Note: the PDK is modified. The flow below ran on IHP SG13G2 with a modified .lib file, in which the cells' delays, pin capacitances and power were randomly rescaled. The results are therefore not those of the original IHP SG13G2. The other PDK files (.lef, .gds, wire RC) are unchanged.

**config.mk**
```make
export PLATFORM = ihp-sg13g2
export DESIGN_NAME = conv1_layer1_dense_addtree
export DESIGN_NICKNAME = d
export VERILOG_FILES = /design/src/rtl/conv1_layer1_dense_addtree.sv
export SDC_FILE = /design/constraint.sdc
export NUM_CORES = 2
export LEC_CHECK = 0
export BUFFER_PORTS_ARGS = -buffer_cell sg13g2_buf_4
export CELL_PAD_IN_SITES_DETAIL_PLACEMENT = 2
export CELL_PAD_IN_SITES_GLOBAL_PLACEMENT = 2
export CORE_ASPECT_RATIO = 0.6
export CORE_UTILIZATION = 42
export CTS_BUF_LIST = sg13g2_buf_8
export CTS_CLUSTER_DIAMETER = 40
export CTS_CLUSTER_SIZE = 5
export DETAILED_ROUTE_END_ITERATION = 12
export LIB_FILES = /design/modified/sg13g2_stdcell_typ_1p20V_25C.lib
export PLACE_DENSITY = 0.95
export SKIP_LAST_GASP = 1
export SYNTH_ARGS = -nofsm -noshare
export SYNTH_HDL_FRONTEND = slang
export SYNTH_SLANG_ARGS = --single-unit
```
**constraint.sdc**
```tcl
create_clock -name clk -period 12.8 [get_ports clk]
set_input_delay 1.92 -clock clk [delete_from_list [all_inputs] [get_ports clk]]
set_output_delay 1.92 -clock clk [all_outputs]
set_load 0.01 [all_outputs]
```
**src/rtl/conv1_layer1_dense_addtree.sv**
```systemverilog
// conv1 layer1 dense adder tree: 25-lane product reduction, row accumulate,
// rescale and 16-bit saturate. CONV1_LAYER1_ADDTREE_RELU_EN enables ReLU.
module conv1_layer1_dense_addtree #(
  parameter int NUM_VEC   = 4,
  parameter int NUM_ROW   = 8,
  parameter int ACC_W     = 41,
  parameter int FRAC_BITS = 8
) (
  input  logic              clk,
  input  logic              rst,
  input  logic              start,
  input  logic [799:0]      mult_res,
  input  logic              mult_res_v,
  output logic [15:0]       out_data,
  output logic [ACC_W-1:0]  out_acc,
  output logic              out_v,
  output logic              done,
  output logic              busy
);

  typedef enum logic {
    IDLE  = 1'b0,
    ACCUM = 1'b1
  } state_t;

  state_t state_q;

  logic [31:0] lane [25];
  logic [32:0] l1_q [13];
  logic [33:0] l2_q [7];
  logic [34:0] l3_q [4];
  logic [35:0] l4_q [2];
  logic [36:0] l5_q;
  logic [4:0]  v_q;
  logic        in_v;

  logic [ACC_W-1:0] acc_q;
  logic [4:0]       vec_cnt_q;
  logic [7:0]       row_cnt_q;
  logic [15:0]      out_data_q;
  logic [ACC_W-1:0] out_acc_q;
  logic             out_v_q;
  logic             done_q;
  logic             busy_q;

  logic [ACC_W-1:0]        tree_ext;
  logic [ACC_W-1:0]        sum_d;
  logic signed [ACC_W-1:0] fin_s;
  logic signed [ACC_W-1:0] sh;
  logic [ACC_W-16:0]       hi;
  logic [15:0]             sat_d;
  logic                    last_vec;
  logic                    last_row;

  for (genvar k = 0; k < 25; k++) begin : g_lane
    assign lane[k] = mult_res[32*k +: 32];
  end

  // Vectors only enter the tree during a run; start drops the same-cycle vector.
  assign in_v = mult_res_v && (state_q == ACCUM) && !start;

  // Adder tree data path: sign-extend by one bit per level, odd element passes.
  always_ff @(posedge clk) begin
    for (int i = 0; i < 12; i++) begin
      l1_q[i] <= {lane[2*i][31], lane[2*i]}
               + {lane[2*i+1][31], lane[2*i+1]};
    end
    l1_q[12] <= {lane[24][31], lane[24]};
    for (int i = 0; i < 6; i++) begin
      l2_q[i] <= {l1_q[2*i][32], l1_q[2*i]}
               + {l1_q[2*i+1][32], l1_q[2*i+1]};
    end
    l2_q[6] <= {l1_q[12][32], l1_q[12]};
    for (int i = 0; i < 3; i++) begin
      l3_q[i] <= {l2_q[2*i][33], l2_q[2*i]}
               + {l2_q[2*i+1][33], l2_q[2*i+1]};
    end
    l3_q[3] <= {l2_q[6][33], l2_q[6]};
    for (int i = 0; i < 2; i++) begin
      l4_q[i] <= {l3_q[2*i][34], l3_q[2*i]}
               + {l3_q[2*i+1][34], l3_q[2*i+1]};
    end
    l5_q <= {l4_q[0][35], l4_q[0]} + {l4_q[1][35], l4_q[1]};
  end

  // Valid bits ride alongside the tree; start flushes everything in flight.
  always_ff @(posedge clk or negedge rst) begin
    if (!rst) begin
      v_q <= '0;
    end else if (start) begin
      v_q <= '0;
    end else begin
      v_q <= {v_q[3:0], in_v};
    end
  end

  assign tree_ext = {{(ACC_W-37){l5_q[36]}}, l5_q};
  assign sum_d    = acc_q + tree_ext;
  assign last_vec = (vec_cnt_q == 5'(NUM_VEC-1));
  assign last_row = (row_cnt_q == 8'(NUM_ROW-1));

  // Final sum conditioning: optional ReLU, shift, clamp to int16.
  always_comb begin
`ifdef CONV1_LAYER1_ADDTREE_RELU_EN
    fin_s = sum_d[ACC_W-1] ? '0 : $signed(sum_d);
`else
    fin_s = $signed(sum_d);
`endif
    sh = fin_s >>> FRAC_BITS;
    hi = sh[ACC_W-1:15];
    if ((&hi) || !(|hi)) begin
      sat_d = sh[15:0];
    end else if (sh[ACC_W-1]) begin
      sat_d = 16'h8000;
    end else begin
      sat_d = 16'h7fff;
    end
  end

  // Run control, accumulation and registered outputs.
  always_ff @(posedge clk or negedge rst) begin
    if (!rst) begin
      state_q    <= IDLE;
      acc_q      <= '0;
      vec_cnt_q  <= '0;
      row_cnt_q  <= '0;
      out_data_q <= '0;
      out_acc_q  <= '0;
      out_v_q    <= 1'b0;
      done_q     <= 1'b0;
      busy_q     <= 1'b0;
    end else if (start) begin
      state_q   <= ACCUM;
      acc_q     <= '0;
      vec_cnt_q <= '0;
      row_cnt_q <= '0;
      out_v_q   <= 1'b0;
      done_q    <= 1'b0;
      busy_q    <= 1'b1;
    end else begin
      out_v_q <= 1'b0;
      done_q  <= 1'b0;
      unique case (state_q)
        IDLE: begin
          busy_q <= 1'b0;
        end
        ACCUM: begin
          busy_q <= 1'b1;
          if (v_q[4]) begin
            if (last_vec) begin
              out_acc_q  <= fin_s;
              out_data_q <= sat_d;
              out_v_q    <= 1'b1;
              acc_q      <= '0;
              vec_cnt_q  <= '0;
              if (last_row) begin
                done_q    <= 1'b1;
                state_q   <= IDLE;
                row_cnt_q <= '0;
              end else begin
                row_cnt_q <= row_cnt_q + 8'd1;
              end
            end else begin
              acc_q     <= sum_d;
              vec_cnt_q <= vec_cnt_q + 5'd1;
            end
          end
        end
        default: state_q <= IDLE;
      endcase
    end
  end

  assign out_data = out_data_q;
  assign out_acc  = out_acc_q;
  assign out_v    = out_v_q;
  assign done     = done_q;
  assign busy     = busy_q;

endmodule

```
**ihp-sg13g2_excerpts/config.mk**
```make
# Excerpt of ihp-sg13g2/config.mk
# The design's config.mk overrides what is set with ?=.
export DONT_USE_CELLS += \
sg13g2_lgcp_1 \
sg13g2_sighold \
sg13g2_slgcp_1 \
sg13g2_dfrbp_2
export IO_PLACER_V ?= Metal2
export IO_PLACER_H ?= Metal3
export CORE_MARGIN ?= 17.5
export PLACE_DENSITY ?= 0.65
export MIN_ROUTING_LAYER    ?= Metal2
export MAX_ROUTING_LAYER    ?= Metal5
```
**ihp-sg13g2_excerpts/tech.lef**
```lef
# Excerpt of ihp-sg13g2/lef/sg13g2_tech.lef
LAYER Metal2
  TYPE ROUTING ;
  DIRECTION VERTICAL ;
  PITCH 0.48 ;
  WIDTH 0.20 ;
END Metal2
LAYER Metal3
  TYPE ROUTING ;
  DIRECTION HORIZONTAL ;
  PITCH 0.42 ;
  WIDTH 0.20 ;
END Metal3
LAYER Metal4
  TYPE ROUTING ;
  DIRECTION VERTICAL ;
  PITCH 0.48 ;
  WIDTH 0.20 ;
END Metal4
LAYER Metal5
  TYPE ROUTING ;
  DIRECTION HORIZONTAL ;
  PITCH 0.42 ;
  WIDTH 0.20 ;
END Metal5
# Excerpt of ihp-sg13g2/lef/sg13g2_stdcell.lef
SITE CoreSite
  CLASS CORE ;
  SIZE 0.48 BY 3.78 ;
END CoreSite
```
**ihp-sg13g2_excerpts/setRC.tcl**
```tcl
# Excerpt of ihp-sg13g2/setRC.tcl
# kohm/um and pF/um, for estimates until the routed wires are extracted.
set_layer_rc -layer Metal2 -resistance 2.53519E-03 -capacitance 1.69121E-04
set_layer_rc -layer Metal3 -resistance 1.54329E-03 -capacitance 1.82832E-04
set_layer_rc -layer Metal4 -resistance 6.31424E-04 -capacitance 1.66454E-04
set_layer_rc -layer Metal5 -resistance 6.84051E-04 -capacitance 8.57431E-05
set_wire_rc -signal -resistance 2.07259E-03 -capacitance 1.73072E-04
set_wire_rc -clock -resistance 2.48603E-03 -capacitance 1.44812E-04
```
**ihp-sg13g2_excerpts/modified/cells.lib**
```liberty
/* modified .lib (not the original values) */
/* Excerpt of the modified library that the flow read. Cells: for some kinds of gate, the type with
   the most total area after synthesis. Some cells of the worst setup path after synthesis are
   included. Delay tables are given for some arcs of that path, cut to the rows and columns near its
   slews and loads. Where several tables fit an arc's edges, the slowest sets its delay; tables that
   set no delay on this path are left out. Further tables are examples, with their first few index
   points only. Everything else is left out. */
/* /design/modified/sg13g2_stdcell_typ_1p20V_25C.lib (modified) */
library (sg13g2_stdcell_typ_1p20V_25C) {
  delay_model : table_lookup;
  capacitive_load_unit (1,pf);
  leakage_power_unit : "1pW";
  time_unit : "1ns";
  voltage_unit : "1V";
  nom_voltage : 1.2;
  power_lut_template (POWER_7x7ds1) {
    variable_1 : input_transition_time;
    variable_2 : total_output_net_capacitance;
  }
  lu_table_template (TIMING_DELAY_7x7ds1) {
    variable_1 : input_net_transition;
    variable_2 : total_output_net_capacitance;
  }
  power_lut_template (passive_POWER_7x1ds1) {
    variable_1 : input_transition_time;
  }
  cell (sg13g2_a21oi_1) {
    area : 9.072;
    cell_leakage_power : 171.716;
    pin (Y) {
      direction : "output";
      function : "!((A1*A2)+B1)";
    }
    pin (A1) {
      direction : "input";
      capacitance : 0.00406879;
      rise_capacitance : 0.00403099;
      fall_capacitance : 0.00410659;
    }
    pin (A2) {
      direction : "input";
      capacitance : 0.00411681;
      rise_capacitance : 0.00417936;
      fall_capacitance : 0.00405427;
    }
    pin (B1) {
      direction : "input";
      capacitance : 0.00388569;
      rise_capacitance : 0.00398088;
      fall_capacitance : 0.00379052;
    }
  }
  cell (sg13g2_a221oi_1) {
    area : 14.5152;
    pin (Y) {
      direction : "output";
      function : "!((A1*A2)+(B1*B2)+C1)";
      timing () {
        related_pin : "A1";
        timing_sense : negative_unate;
        timing_type : combinational;
        when : "(A2 * B1 * !B2 * !C1)";
        cell_rise (TIMING_DELAY_7x7ds1) {
          index_1 ("0.0186, 0.0966");
          index_2 ("0.001, 0.0234");
          values ( \
            "0.166592, 0.479466", \
            "0.210814, 0.526968" \
          );
        }
      }
    }
    pin (A1) {
      direction : "input";
      capacitance : 0.00400484;
      rise_capacitance : 0.00397069;
      fall_capacitance : 0.004039;
    }
    pin (A2) {
      direction : "input";
      capacitance : 0.00405333;
      rise_capacitance : 0.00411853;
      fall_capacitance : 0.00398816;
    }
    pin (B1) {
      direction : "input";
      capacitance : 0.00394812;
      rise_capacitance : 0.00393688;
      fall_capacitance : 0.00395935;
    }
    pin (B2) {
      direction : "input";
      capacitance : 0.0040778;
      rise_capacitance : 0.00416509;
      fall_capacitance : 0.00399052;
    }
    pin (C1) {
      direction : "input";
      capacitance : 0.00385547;
      rise_capacitance : 0.00396005;
      fall_capacitance : 0.00375088;
    }
  }
  cell (sg13g2_and2_1) {
    area : 9.072;
    cell_leakage_power : 359.162;
    pin (X) {
      direction : "output";
      function : "(A*B)";
    }
    pin (A) {
      direction : "input";
      capacitance : 0.00378841;
      rise_capacitance : 0.00379111;
      fall_capacitance : 0.0037857;
    }
    pin (B) {
      direction : "input";
      capacitance : 0.00377882;
      rise_capacitance : 0.00385835;
      fall_capacitance : 0.00369928;
    }
  }
  cell (sg13g2_and4_1) {
    area : 14.5152;
    pin (X) {
      direction : "output";
      function : "(A*B*C*D)";
      timing () {
        related_pin : "D";
        timing_sense : positive_unate;
        timing_type : combinational;
        cell_rise (TIMING_DELAY_7x7ds1) {
          index_1 ("0.0186, 0.0966");
          index_2 ("0.001, 0.0234");
          values ( \
            "0.125702, 0.200263", \
            "0.150857, 0.225763" \
          );
        }
      }
    }
    pin (A) {
      direction : "input";
      capacitance : 0.00353096;
      rise_capacitance : 0.00351104;
      fall_capacitance : 0.00355088;
    }
    pin (B) {
      direction : "input";
      capacitance : 0.00371873;
      rise_capacitance : 0.00377009;
      fall_capacitance : 0.00366735;
    }
    pin (C) {
      direction : "input";
      capacitance : 0.00371187;
      rise_capacitance : 0.00377711;
      fall_capacitance : 0.00364664;
    }
    pin (D) {
      direction : "input";
      capacitance : 0.00372373;
      rise_capacitance : 0.00380303;
      fall_capacitance : 0.00364442;
    }
  }
  cell (sg13g2_buf_1) {
    area : 7.2576;
    cell_leakage_power : 226.15;
    pin (X) {
      direction : "output";
      function : "A";
      internal_power () {
        related_pin : "A";
        rise_power (POWER_7x7ds1) {
          index_1 ("0.0186, 0.0966, 0.174");
          index_2 ("0.001, 0.0234");
          values ( \
            "0.00537155, 0.00575695", \
            "0.00511647, 0.00543236", \
            "0.00515218, 0.00538392" \
          );
        }
      }
    }
    pin (A) {
      direction : "input";
      capacitance : 0.0024671;
      rise_capacitance : 0.00249908;
      fall_capacitance : 0.00243511;
    }
  }
  cell (sg13g2_buf_2) {
    area : 9.072;
    pin (X) {
      direction : "output";
      function : "A";
      timing () {
        related_pin : "A";
        timing_sense : positive_unate;
        timing_type : combinational;
        cell_rise (TIMING_DELAY_7x7ds1) {
          index_1 ("0.0186, 0.0966, 0.174, 0.3294");
          index_2 ("0.001, 0.0468, 0.078");
          values ( \
            "0.0571897, 0.128726, 0.173366", \
            "0.0953786, 0.168017, 0.212609", \
            "0.120088, 0.194238, 0.238897", \
            "0.155848, 0.234311, 0.278244" \
          );
        }
      }
    }
    pin (A) {
      direction : "input";
      capacitance : 0.00285499;
      rise_capacitance : 0.00290267;
      fall_capacitance : 0.00280732;
    }
  }
  cell (sg13g2_dfrbpq_1) {
    area : 48.9888;
    cell_leakage_power : 1128.24;
    pin (Q) {
      direction : "output";
      function : "IQ";
      timing () {
        related_pin : "CLK";
        timing_sense : non_unate;
        timing_type : rising_edge;
        cell_rise (TIMING_DELAY_7x7ds1) {
          index_1 ("0.0186, 0.0966, 0.174");
          index_2 ("0.001, 0.0234, 0.039");
          values ( \
            "0.229779, 0.325687, 0.389362", \
            "0.285008, 0.381762, 0.445607", \
            "0.322741, 0.419318, 0.483146" \
          );
        }
      }
    }
    pin (CLK) {
      direction : "input";
      capacitance : 0.00274198;
      rise_capacitance : 0.00293966;
      fall_capacitance : 0.00251136;
      internal_power () {
        rise_power (passive_POWER_7x1ds1) {
          index_1 ("0.0186, 0.0966, 0.174");
          values ( \
            "0.0161283, 0.0155643, 0.0156029" \
          );
        }
      }
    }
    pin (D) {
      direction : "input";
      capacitance : 0.00140542;
      rise_capacitance : 0.00139543;
      fall_capacitance : 0.00141542;
    }
    pin (RESET_B) {
      direction : "input";
      capacitance : 0.00503579;
      rise_capacitance : 0.00504562;
      fall_capacitance : 0.0050276;
    }
    ff (IQ,IQN) {
      clear : "RESET_B'";
      clocked_on : "CLK";
      next_state : "D";
    }
  }
  cell (sg13g2_inv_1) {
    area : 5.4432;
    cell_leakage_power : 129.787;
    pin (Y) {
      direction : "output";
      function : "!(A)";
      timing () {
        related_pin : "A";
        timing_sense : negative_unate;
        timing_type : combinational;
        cell_rise (TIMING_DELAY_7x7ds1) {
          index_1 ("0.0186, 0.0966, 0.174");
          index_2 ("0.001, 0.0234, 0.039");
          values ( \
            "0.0193308, 0.0798031, 0.120449", \
            "0.0374434, 0.119736, 0.162001", \
            "0.0464917, 0.151368, 0.198563" \
          );
        }
      }
    }
    pin (A) {
      direction : "input";
      capacitance : 0.00338359;
      rise_capacitance : 0.00344466;
      fall_capacitance : 0.00332254;
    }
  }
  cell (sg13g2_mux2_1) {
    area : 18.144;
    cell_leakage_power : 339.948;
    pin (X) {
      direction : "output";
      function : "(!S*A0)+(S*A1)";
      timing () {
        related_pin : "A0";
        timing_sense : positive_unate;
        timing_type : combinational;
        cell_rise (TIMING_DELAY_7x7ds1) {
          index_1 ("0.0186, 0.0966");
          index_2 ("0.001, 0.0234");
          values ( \
            "0.131419, 0.248891", \
            "0.190493, 0.30852" \
          );
        }
      }
    }
    pin (A0) {
      direction : "input";
      capacitance : 0.00394838;
      rise_capacitance : 0.00400867;
      fall_capacitance : 0.00388807;
    }
    pin (A1) {
      direction : "input";
      capacitance : 0.00409615;
      rise_capacitance : 0.0041562;
      fall_capacitance : 0.00403609;
    }
    pin (S) {
      direction : "input";
      capacitance : 0.00717144;
      rise_capacitance : 0.00723716;
      fall_capacitance : 0.00710572;
    }
  }
  cell (sg13g2_nand2_1) {
    area : 7.2576;
    cell_leakage_power : 154.367;
    pin (Y) {
      direction : "output";
      function : "!(A*B)";
    }
    pin (A) {
      direction : "input";
      capacitance : 0.00291479;
      rise_capacitance : 0.00295692;
      fall_capacitance : 0.00287266;
    }
    pin (B) {
      direction : "input";
      capacitance : 0.0030079;
      rise_capacitance : 0.00312699;
      fall_capacitance : 0.0028888;
    }
  }
  cell (sg13g2_nand3_1) {
    area : 9.072;
    pin (Y) {
      direction : "output";
      function : "!(A*B*C)";
      timing () {
        related_pin : "A";
        timing_sense : negative_unate;
        timing_type : combinational;
        cell_fall (TIMING_DELAY_7x7ds1) {
          index_1 ("0.0186, 0.0966");
          index_2 ("0.001, 0.0234");
          values ( \
            "0.0641372, 0.263155", \
            "0.101354, 0.316938" \
          );
        }
      }
    }
    pin (A) {
      direction : "input";
      capacitance : 0.00290857;
      rise_capacitance : 0.0029449;
      fall_capacitance : 0.00287224;
    }
    pin (B) {
      direction : "input";
      capacitance : 0.00303958;
      rise_capacitance : 0.00314606;
      fall_capacitance : 0.00293311;
    }
    pin (C) {
      direction : "input";
      capacitance : 0.00300896;
      rise_capacitance : 0.00313125;
      fall_capacitance : 0.00288667;
    }
  }
  cell (sg13g2_nor2_1) {
    area : 7.2576;
    cell_leakage_power : 143.458;
    pin (Y) {
      direction : "output";
      function : "!(A+B)";
      timing () {
        related_pin : "A";
        timing_sense : negative_unate;
        timing_type : combinational;
        cell_fall (TIMING_DELAY_7x7ds1) {
          index_1 ("0.0966, 0.174, 0.3294");
          index_2 ("0.001, 0.0234");
          values ( \
            "0.061724, 0.147896", \
            "0.0798155, 0.190374", \
            "0.104029, 0.25446" \
          );
        }
      }
    }
    pin (A) {
      direction : "input";
      capacitance : 0.0035576;
      rise_capacitance : 0.00352425;
      fall_capacitance : 0.00359094;
    }
    pin (B) {
      direction : "input";
      capacitance : 0.0034153;
      rise_capacitance : 0.00350154;
      fall_capacitance : 0.00332905;
    }
  }
  cell (sg13g2_o21ai_1) {
    area : 9.072;
    cell_leakage_power : 272.276;
    pin (Y) {
      direction : "output";
      function : "!((A1+A2)*B1)";
      timing () {
        related_pin : "A2";
        timing_sense : negative_unate;
        timing_type : combinational;
        cell_fall (TIMING_DELAY_7x7ds1) {
          index_1 ("0.0966, 0.174, 0.3294");
          index_2 ("0.001, 0.0234");
          values ( \
            "0.0550577, 0.148492", \
            "0.0662387, 0.173934", \
            "0.0794656, 0.214904" \
          );
        }
      }
    }
    pin (A1) {
      direction : "input";
      capacitance : 0.00407958;
      rise_capacitance : 0.00419166;
      fall_capacitance : 0.00396749;
    }
    pin (A2) {
      direction : "input";
      capacitance : 0.00404213;
      rise_capacitance : 0.00426832;
      fall_capacitance : 0.00381593;
    }
    pin (B1) {
      direction : "input";
      capacitance : 0.00388365;
      rise_capacitance : 0.00399254;
      fall_capacitance : 0.00377476;
    }
  }
  cell (sg13g2_or2_1) {
    area : 9.072;
    cell_leakage_power : 194.173;
    pin (X) {
      direction : "output";
      function : "(A+B)";
      timing () {
        related_pin : "A";
        timing_sense : positive_unate;
        timing_type : combinational;
        cell_fall (TIMING_DELAY_7x7ds1) {
          index_1 ("0.0186, 0.0966");
          index_2 ("0.001, 0.0234, 0.039");
          values ( \
            "0.102928, 0.174687, 0.214678", \
            "0.135518, 0.208189, 0.248216" \
          );
        }
      }
    }
    pin (A) {
      direction : "input";
      capacitance : 0.003555;
      rise_capacitance : 0.00354139;
      fall_capacitance : 0.00356859;
    }
    pin (B) {
      direction : "input";
      capacitance : 0.00330785;
      rise_capacitance : 0.0033825;
      fall_capacitance : 0.00323319;
    }
  }
  cell (sg13g2_tiehi) {
    area : 7.2576;
    cell_leakage_power : 87.0991;
    pin (L_HI) {
      direction : "output";
      function : "1";
    }
  }
  cell (sg13g2_xnor2_1) {
    area : 14.5152;
    cell_leakage_power : 523.923;
    pin (Y) {
      direction : "output";
      function : "!(A^B)";
      timing () {
        related_pin : "A";
        timing_sense : non_unate;
        timing_type : combinational;
        cell_rise (TIMING_DELAY_7x7ds1) {
          index_1 ("0.0186, 0.0966, 0.174");
          index_2 ("0.001, 0.0234, 0.039");
          values ( \
            "0.0478686, 0.164045, 0.243185", \
            "0.0721053, 0.192353, 0.271814", \
            "0.0871615, 0.216803, 0.29695" \
          );
        }
      }
      internal_power () {
        related_pin : "B";
        rise_power (POWER_7x7ds1) {
          index_1 ("0.0186, 0.0966");
          index_2 ("0.001, 0.0234, 0.039");
          values ( \
            "0.00898877, 0.00895141, 0.00874748", \
            "0.00860774, 0.00878589, 0.0087426" \
          );
        }
      }
    }
    pin (A) {
      direction : "input";
      capacitance : 0.00792672;
      rise_capacitance : 0.00797352;
      fall_capacitance : 0.00787993;
    }
    pin (B) {
      direction : "input";
      capacitance : 0.00717452;
      rise_capacitance : 0.00720455;
      fall_capacitance : 0.00714448;
    }
  }
}
```
# results with the modified .lib
Word level (Yosys, flattened, before mapping)
Memory sizes are Yosys's and may differ from the RTL's.
Index checks and enable logic that the tools add are counted.
{"block": "op_classes", "addsub": 27, "mul": 0, "n_div": 0, "n_lt_le_gt_ge": 0, "eq_ne": 2, "shifts": 0, "muxes": 32, "n_bitwise": 2, "n_reduce_logical": 13}
{"cell": "adder 32 x 32 -> 33 bit", "count": 12}
{"cell": "adder 33 x 33 -> 34 bit", "count": 6}
{"cell": "two-way mux 41 bit", "count": 4}
{"cell": "adder 34 x 34 -> 35 bit", "count": 3}
{"cell": "adder 35 x 35 -> 36 bit", "count": 2}
{"cell": "adder 41 bit", "count": 1}
{"cell": "two-way mux 8 bit", "count": 5}
{"cell": "adder 36 x 36 -> 37 bit", "count": 1}
{"cell": "two-way mux 16 bit", "count": 2}
{"cell": "two-way mux 5 bit", "count": 5}
{"cell": "AND reduction 18 bit", "count": 1}
{"cell": "OR reduction 18 bit", "count": 1}
{"cell": "two-way mux 1 bit", "count": 15}
{"cell": "adder 8 x 1 -> 8 bit, second input constant", "count": 1}
{"cell": "== test 8 x 3 -> 1 bit, second input constant", "count": 1}
{"cell": "nonzero test 2 bit", "count": 3}
{"cell": "adder 5 x 1 -> 5 bit, second input constant", "count": 1}
{"cell": "== test 5 x 2 -> 1 bit, second input constant", "count": 1}
{"cell": "AND reduction 4 bit", "count": 1}
{"cell": "AND reduction 3 bit", "count": 1}
{"cell": "logical AND 1 bit", "count": 2}
{"cell": "zero test 1 bit", "count": 2}
{"cell": "inverter 1 bit", "count": 2}
{"cell": "one-hot mux 1 bit (2 select lines)", "count": 1}
{"cell": "2 further kinds", "count": 2}
{"block": "totals", "reg_bits": 157, "latchBits": 0, "ram_bits": 879, "rom_bits": 0, "output_inout_bits": 60, "wordCells": 91, "n_memories": 4}
{"name": "l1_q", "words": 13, "width": 33, "rd": 13, "rd_ports_with_merged_regs": 0, "wr": 13, "line_no": "29", "source": "logic [32:0] l1_q [13];"}
{"name": "l2_q", "words": 7, "width": 34, "rd": 7, "rd_ports_with_merged_regs": 0, "wr": 7, "line_no": "30", "source": "logic [33:0] l2_q [7];"}
{"name": "l3_q", "words": 4, "width": 35, "rd": 4, "rd_ports_with_merged_regs": 0, "wr": 4, "line_no": "31", "source": "logic [34:0] l3_q [4];"}
{"name": "l4_q", "words": 2, "width": 36, "rd": 2, "rd_ports_with_merged_regs": 0, "wr": 2, "line_no": "32", "source": "logic [35:0] l4_q [2];"}

Longest topological paths before layout
{"block": "depth", "depth_word": 6, "depth_mapped": 27, "depth_no_buf": 19}

Worst setup path after synthesis
No wires, ideal clock.
{"block": "synth_path", "kind": "input port to flip-flop", "from": "input port mult_res[65]", "to": "memory l1_q[1][32] (netlist: l1_q[0][65])", "setup_ns": 0.194, "arrival_time_ns": 5.777, "required_time_ns": 12.606, "setup_slack_ns": 6.830, "path_stages": 24, "path_buffers": 5, "path_cell_list": "buf_1 > or2_1 > a221oi_1 > nor3_1 > a21o_1 > buf_2 > a221oi_1 > buf_2 > or3_1 > nand3_1 > a221oi_1 > nor2_1 > a21o_1 > buf_2 > nand4_1 > and4_1 > nand3_1 > buf_1 > a21o_1 > a221oi_1 > a21oi_1 > nor3_1 > o21ai_1 > a21oi_1"}
{"item": "from (decl)", "line_no": "12", "source": "input logic [799:0] mult_res,"}
{"item": "to (decl)", "line_no": "29"}

Use of the excerpt's cells after synthesis
{"cell_type": "dfrbpq_1", "count": 1029, "area_um2": 50409.5}
{"cell_type": "xnor2_1", "count": 1168, "area_um2": 16953.8}
{"cell_type": "buf_1", "count": 1131, "area_um2": 8208.3}
{"cell_type": "o21ai_1", "count": 716, "area_um2": 6495.6}
{"cell_type": "nor2_1", "count": 723, "area_um2": 5247.2}
{"cell_type": "nand2_1", "count": 685, "area_um2": 4971.5}
{"cell_type": "a21oi_1", "count": 455, "area_um2": 4127.8}
{"cell_type": "a221oi_1", "count": 129, "area_um2": 1872.5}
{"cell_type": "nand3_1", "count": 206, "area_um2": 1868.8}
{"cell_type": "inv_1", "count": 317, "area_um2": 1725.5}
{"cell_type": "and2_1", "count": 188, "area_um2": 1705.5}
{"cell_type": "or2_1", "count": 182, "area_um2": 1651.1}
{"cell_type": "mux2_1", "count": 12, "area_um2": 217.7}
{"cell_type": "buf_2", "count": 21, "area_um2": 190.5}
{"cell_type": "and4_1", "count": 13, "area_um2": 188.7}
{"cell_type": "tiehi", "count": 1, "area_um2": 7.3}
{"cell_type": "other types (26)", "count": 1733, "area_um2": 21381.5}
{"cell_type": "all cells", "count": 8709, "area_um2": 127222.7}

Slew, load and delay along the worst setup path after synthesis
No wires, ideal clock.
{"block": "synth_path_start", "kind": "input port to flip-flop", "port_arrival_ns": 1.9200}
{"cell_type": "buf_1", "pins": "A->X", "edge_in_out": "fall->fall", "input_transition_ns": 0.0000, "load_cap_pF": 0.0188, "arc_delay_ns": 0.0903, "out_arrival_ns": 2.0103}
{"cell_type": "or2_1", "pins": "A->X", "edge_in_out": "fall->fall", "input_transition_ns": 0.0675, "load_cap_pF": 0.0040, "arc_delay_ns": 0.1329, "out_arrival_ns": 2.1432}
{"cell_type": "a221oi_1", "pins": "B1->Y", "edge_in_out": "fall->rise", "input_transition_ns": 0.0350, "load_cap_pF": 0.0112, "arc_delay_ns": 0.3013, "out_arrival_ns": 2.4445}
{"cell_type": "nor3_1", "pins": "B->Y", "edge_in_out": "rise->fall", "input_transition_ns": 0.3253, "load_cap_pF": 0.0035, "arc_delay_ns": 0.1260, "out_arrival_ns": 2.5705}
{"cell_type": "a21o_1", "pins": "B1->X", "edge_in_out": "fall->fall", "input_transition_ns": 0.0906, "load_cap_pF": 0.0028, "arc_delay_ns": 0.1955, "out_arrival_ns": 2.7659}
{"cell_type": "buf_2", "pins": "A->X", "edge_in_out": "fall->fall", "input_transition_ns": 0.0436, "load_cap_pF": 0.0231, "arc_delay_ns": 0.1046, "out_arrival_ns": 2.8705}
{"cell_type": "a221oi_1", "pins": "A1->Y", "edge_in_out": "fall->rise", "input_transition_ns": 0.0492, "load_cap_pF": 0.0029, "arc_delay_ns": 0.2106, "out_arrival_ns": 3.0811}
{"cell_type": "buf_2", "pins": "A->X", "edge_in_out": "rise->rise", "input_transition_ns": 0.1733, "load_cap_pF": 0.0194, "arc_delay_ns": 0.1497, "out_arrival_ns": 3.2308}
{"cell_type": "or3_1", "pins": "A->X", "edge_in_out": "rise->rise", "input_transition_ns": 0.0571, "load_cap_pF": 0.0032, "arc_delay_ns": 0.1013, "out_arrival_ns": 3.3321}
{"cell_type": "nand3_1", "pins": "B->Y", "edge_in_out": "rise->fall", "input_transition_ns": 0.0297, "load_cap_pF": 0.0069, "arc_delay_ns": 0.1355, "out_arrival_ns": 3.4676}
{"cell_type": "a221oi_1", "pins": "A2->Y", "edge_in_out": "fall->rise", "input_transition_ns": 0.1208, "load_cap_pF": 0.0071, "arc_delay_ns": 0.3275, "out_arrival_ns": 3.7951}
{"cell_type": "nor2_1", "pins": "A->Y", "edge_in_out": "rise->fall", "input_transition_ns": 0.2482, "load_cap_pF": 0.0189, "arc_delay_ns": 0.1949, "out_arrival_ns": 3.9900}
{"cell_type": "a21o_1", "pins": "B1->X", "edge_in_out": "fall->fall", "input_transition_ns": 0.1372, "load_cap_pF": 0.0028, "arc_delay_ns": 0.2188, "out_arrival_ns": 4.2088}
{"cell_type": "buf_2", "pins": "A->X", "edge_in_out": "fall->fall", "input_transition_ns": 0.0457, "load_cap_pF": 0.0154, "arc_delay_ns": 0.0950, "out_arrival_ns": 4.3038}
{"cell_type": "nand4_1", "pins": "B->Y", "edge_in_out": "fall->rise", "input_transition_ns": 0.0381, "load_cap_pF": 0.0038, "arc_delay_ns": 0.0684, "out_arrival_ns": 4.3722}
{"cell_type": "and4_1", "pins": "D->X", "edge_in_out": "rise->rise", "input_transition_ns": 0.0718, "load_cap_pF": 0.0059, "arc_delay_ns": 0.1592, "out_arrival_ns": 4.5314}
{"cell_type": "nand3_1", "pins": "A->Y", "edge_in_out": "rise->fall", "input_transition_ns": 0.0453, "load_cap_pF": 0.0024, "arc_delay_ns": 0.0900, "out_arrival_ns": 4.6214}
{"cell_type": "buf_1", "pins": "A->X", "edge_in_out": "fall->fall", "input_transition_ns": 0.0729, "load_cap_pF": 0.0102, "arc_delay_ns": 0.1007, "out_arrival_ns": 4.7221}
{"cell_type": "a21o_1", "pins": "A1->X", "edge_in_out": "fall->fall", "input_transition_ns": 0.0434, "load_cap_pF": 0.0080, "arc_delay_ns": 0.1898, "out_arrival_ns": 4.9119}
{"cell_type": "a221oi_1", "pins": "B2->Y", "edge_in_out": "fall->rise", "input_transition_ns": 0.0660, "load_cap_pF": 0.0075, "arc_delay_ns": 0.2858, "out_arrival_ns": 5.1976}
{"cell_type": "a21oi_1", "pins": "B1->Y", "edge_in_out": "rise->fall", "input_transition_ns": 0.2554, "load_cap_pF": 0.0111, "arc_delay_ns": 0.1825, "out_arrival_ns": 5.3801}
{"cell_type": "nor3_1", "pins": "B->Y", "edge_in_out": "fall->rise", "input_transition_ns": 0.1499, "load_cap_pF": 0.0043, "arc_delay_ns": 0.1656, "out_arrival_ns": 5.5458}
{"cell_type": "o21ai_1", "pins": "A2->Y", "edge_in_out": "rise->fall", "input_transition_ns": 0.1273, "load_cap_pF": 0.0119, "arc_delay_ns": 0.1079, "out_arrival_ns": 5.6536}
{"cell_type": "a21oi_1", "pins": "A2->Y", "edge_in_out": "fall->rise", "input_transition_ns": 0.0786, "load_cap_pF": 0.0014, "arc_delay_ns": 0.1233, "out_arrival_ns": 5.7769}
{"block": "synth_capture", "arrival_time_ns": 5.7769, "required_time_ns": 12.6065, "setup_slack_ns": 6.8296}

# results with the modified .lib
==> results.cfg <==
[grt]
grt_max_degree = 17
antenna_found_initial = 2
grt.total_usage_pct = 12.2
grt_pass1_wl_um = 500000
first_global_vias = 64200
overflow = 0

[cts]
cts_buffers = 322
clock_latency_ps = 520
postCtsSetupBuffers = 0
cts_resized = 0
cts.sinks = 1029
cts_buffer_depth = 4
htreeDepth = 6
cts_hold_buf = 0
cts.reportedPaths.clkPinSlew_ps = 30
cts_tree = done
root_buffer = buf_8

[cells_and_area]
nets = 10500
area_growth_pct = 15.2
nFillCells = 19100
ff_latch_area_um2 = 50400
final_core_util_pct = 48.8
drive_above_1_share_pct = 13.1
fin_cells = 9789
stdcell_area_um2 = 147000
multi_input_area_um2 = 65700

[floorplan]
start_util_pct = 42.3
std_cell_rows = 112
fp.dieArea_um2 = 344000
die_h_um = 461
die_w_um = 746
floorplan.tapcells = 0
core_area_um2 = 301000
pin_count = 864

[worst_setup_path]
critical_path_class = in -> reg
reg2reg_slack_ps = 5680
cp_top_family = compound AO/OA/AOI/OAI gates
path_depth = 20
crit_buf_inv = 1
crit_path_frequent_cell = a221oi_1
crit_required_ps = 13130
arrival_ps = 8180
worstSetupStartpointType = input pin
worstSetupStartpoint = mult_res[352]
slowest_delay_ps = 830
crit_end = l1_q[0][197]
reg2reg_depth = 20
crit_path_end_kind = register
cp_cell_sequence = buf_4 -> a22oi_1 -> or3_1 -> a221oi_1 -> nand3b_1 -> o21ai_1 -> a221oi_1 -> nor4_2 -> nor4_2 -> nor3_2 -> a22oi_1 -> o21ai_1 -> nand4_1 -> nand2_1 -> nand2_1 -> a21o_1 -> a221oi_1 -> a221oi_1 -> nor3_1 -> a21o_1
r2r-end = out_data[3]
r2r_start = l5_q[0]
path_max_fanout = 5
crit_path_top_delay_cell = nand4_1

[yosys]
yosysWarnings = 2
synth.ff_latch_count = 1029
yosysSeqAreaShare_pct = 39.6
synth_ff_type = dfrbpq_1
syn_area_um2 = 127000
syn_inst = 8709
syn-mean-instance-area_um2 = 14.6
synth.distinct_cells = 42

[power]
sw_frac_of_total_pct = 28.6
p_int_mw = 12.7
power_mw = 17.8
p_seq_share_pct = 52.8
p_sw_mw = 5.07
leakagePower_nw = 16800
ir_drop_mv = 6.78
p_comb_share_pct = 29.2
p_per_area_nw_per_um2 = 121
pwr-share-clk_pct = 18.0

[timing]
period_minus_slack_ps = 7850
rsz0062_at_grt = no
holdWs_ps = 278
drv_fanout = 1
hold_violations = 0
fin_ws_ps = 4950
totalNegativeSetupSlack_ps = 0
maxSlewViolCount = 0
fin_worst_skew_ps = 20.0
tightest_slew_ps = 1350
slew-limit-headroom_pct = 46.4
min_period_over_period_pct = 61.3
fmax_mhz = 127
setup_violations = 0

[route]
firstDrtPassIters = 5
drt-initial-drc-count = 3591
vias = 59900
routed_wl_um = 338000
post_drt_via_cell_ratio = 6.12
wl_per_cell_um = 34.5
drcViolationCount = 0
ant_nets = 0

[min_path]
hold_path_depth = 0
min_path_type = reg -> reg

[place]
gp_congestion = 0.562
dpl_cell_area_um2 = 137000
placedCellCount = 9358
dp_hpwl_um = 262000
portBuffers = 863
pre_cts_slack_ps = 4550

[job]
maxCapViolations = 0

[outcome]
status = finished, violations left
violations = max-fanout violations
## cell usage after synthesis (20+ instances only)
cell type  count  area [um^2]
xnor2_1     1168        17000
buf_1       1131         8210
dfrbpq_1    1029        50400
nor2_1       723         5250
o21ai_1      716         6500
nand2_1      685         4970
xor2_1       470         6820
a21oi_1      455         4130
inv_1        317         1730
a21o_1       293         3720
nor3_1       226         2050
nand3_1      206         1870
and2_1       188         1710
or2_1        182         1650
a221oi_1     129         1870
a22oi_1      128         1390
nand2b_1     109          989
nor2b_1       94          853
nor4_1        83          904
nand4_1       77          838
and3_1        70          889
or3_1         54          686
nand3b_1      43          546
buf_2         21          191
buf_8         20          472
## cell usage in the layout, fill, tap and decap left out, types with 10 or more instances in the layout
| cell type | synthesis | routed |
|---|---|---|
| nor3_2 | 10 | 10 |
| dfrbpq_1 | 1029 | 1029 |
| inv_2 | 2 | 22 |
| a21o_1 | 293 | 293 |
| nor2_1 | 723 | 723 |
| xnor2_1 | 1168 | 1168 |
| and4_1 | 13 | 13 |
| a21oi_1 | 455 | 455 |
| a22oi_1 | 128 | 128 |
| xor2_1 | 470 | 470 |
| buf_8 | 20 | 366 |
| o21ai_1 | 716 | 716 |
| tiehi | 1 | 910 |
| nand3b_1 | 43 | 43 |
| nand3_1 | 206 | 206 |
| nand2b_1 | 109 | 109 |
| buf_4 | 10 | 863 |
| buf_1 | 1131 | 66 |
| or4_1 | 14 | 14 |
| inv_1 | 317 | 359 |
| nor4_1 | 83 | 83 |
| nand4_1 | 77 | 77 |
| mux2_1 | 12 | 12 |
| or2_1 | 182 | 182 |
| and3_1 | 70 | 70 |
| and2_1 | 188 | 188 |
| a221oi_1 | 129 | 129 |
| nor2b_1 | 94 | 94 |
| nor3_1 | 226 | 226 |
| nand2_1 | 685 | 685 |
| or3_1 | 54 | 54 |
## area by class of cell
cell class,instances,area share [%]
flip-flops and latches,1029,34.4
clock inverters,62,0.255
clock buffers,366,5.89
multi-input cells,6170,44.9
repair buffers,929,8.88
tie cells,910,4.51
inverters,320,1.19
diodes,3,0.0111
## flip-flops by register name, summed over array words and instances (netlist names)
signal,count
l1_q,428
l2_q,236
l3_q,137
l4_q,72
acc_q,41
out_acc,40
l5_q,37
out_data,16
row_cnt_q,8
v_q,5
vec_cnt_q,5
busy,1
done,1
out_v,1
state_q,1
## power by group through the flow
stage / Sequential (mW) / Clock (mW) / Combinational [mW]
2_1_floorplan: 8.77 / 0 / 4.40
6_report: 9.38 / 3.19 / 5.19
3_5_place_dp: 9.41 / 0 / 5.15
4_1_cts: 9.39 / 3.20 / 5.28
5_1_grt: 9.49 / 3.37 / 5.75
3_3_place_gp: 9.33 / 0 / 4.92
## how the worst min path moves through the flow
stage	startpoint	to
finish	l2_q[6][1]	l3_q[3][1]
global route	l1_q[1][152]	l2_q[6][20]
CTS	l2_q[6][1]	l3_q[3][1]
detailed placement	l1_q[1][152]	l2_q[6][20]
global placement	l1_q[1][149]	l2_q[6][17]
floorplan	l1_q[1][132]	l2_q[6][0]
## kinds of logic after synthesis
kind of cell    after synthesis  share of synthesized area (%)
flops                      1029                           39.6
simple gates               2797                           18.9
buf+inv                    1509                           8.71
other cells                   1                        0.00570
xor+xnor                   1638                           18.7
mux                          12                          0.171
compound gates             1723                           13.9
## per-layer routing
metal	routed length, um	global-route usage (%)	up-vias	part of all wire (%)
Metal1	-	-	30200	-
Metal2	187000	31.1	28500	55
Metal3	142000	18.6	1189	42
Metal4	8740	0.343	10	2.6
Metal5	52	0	-	0.015
Note: power is estimated with default switching activity, not from simulation.
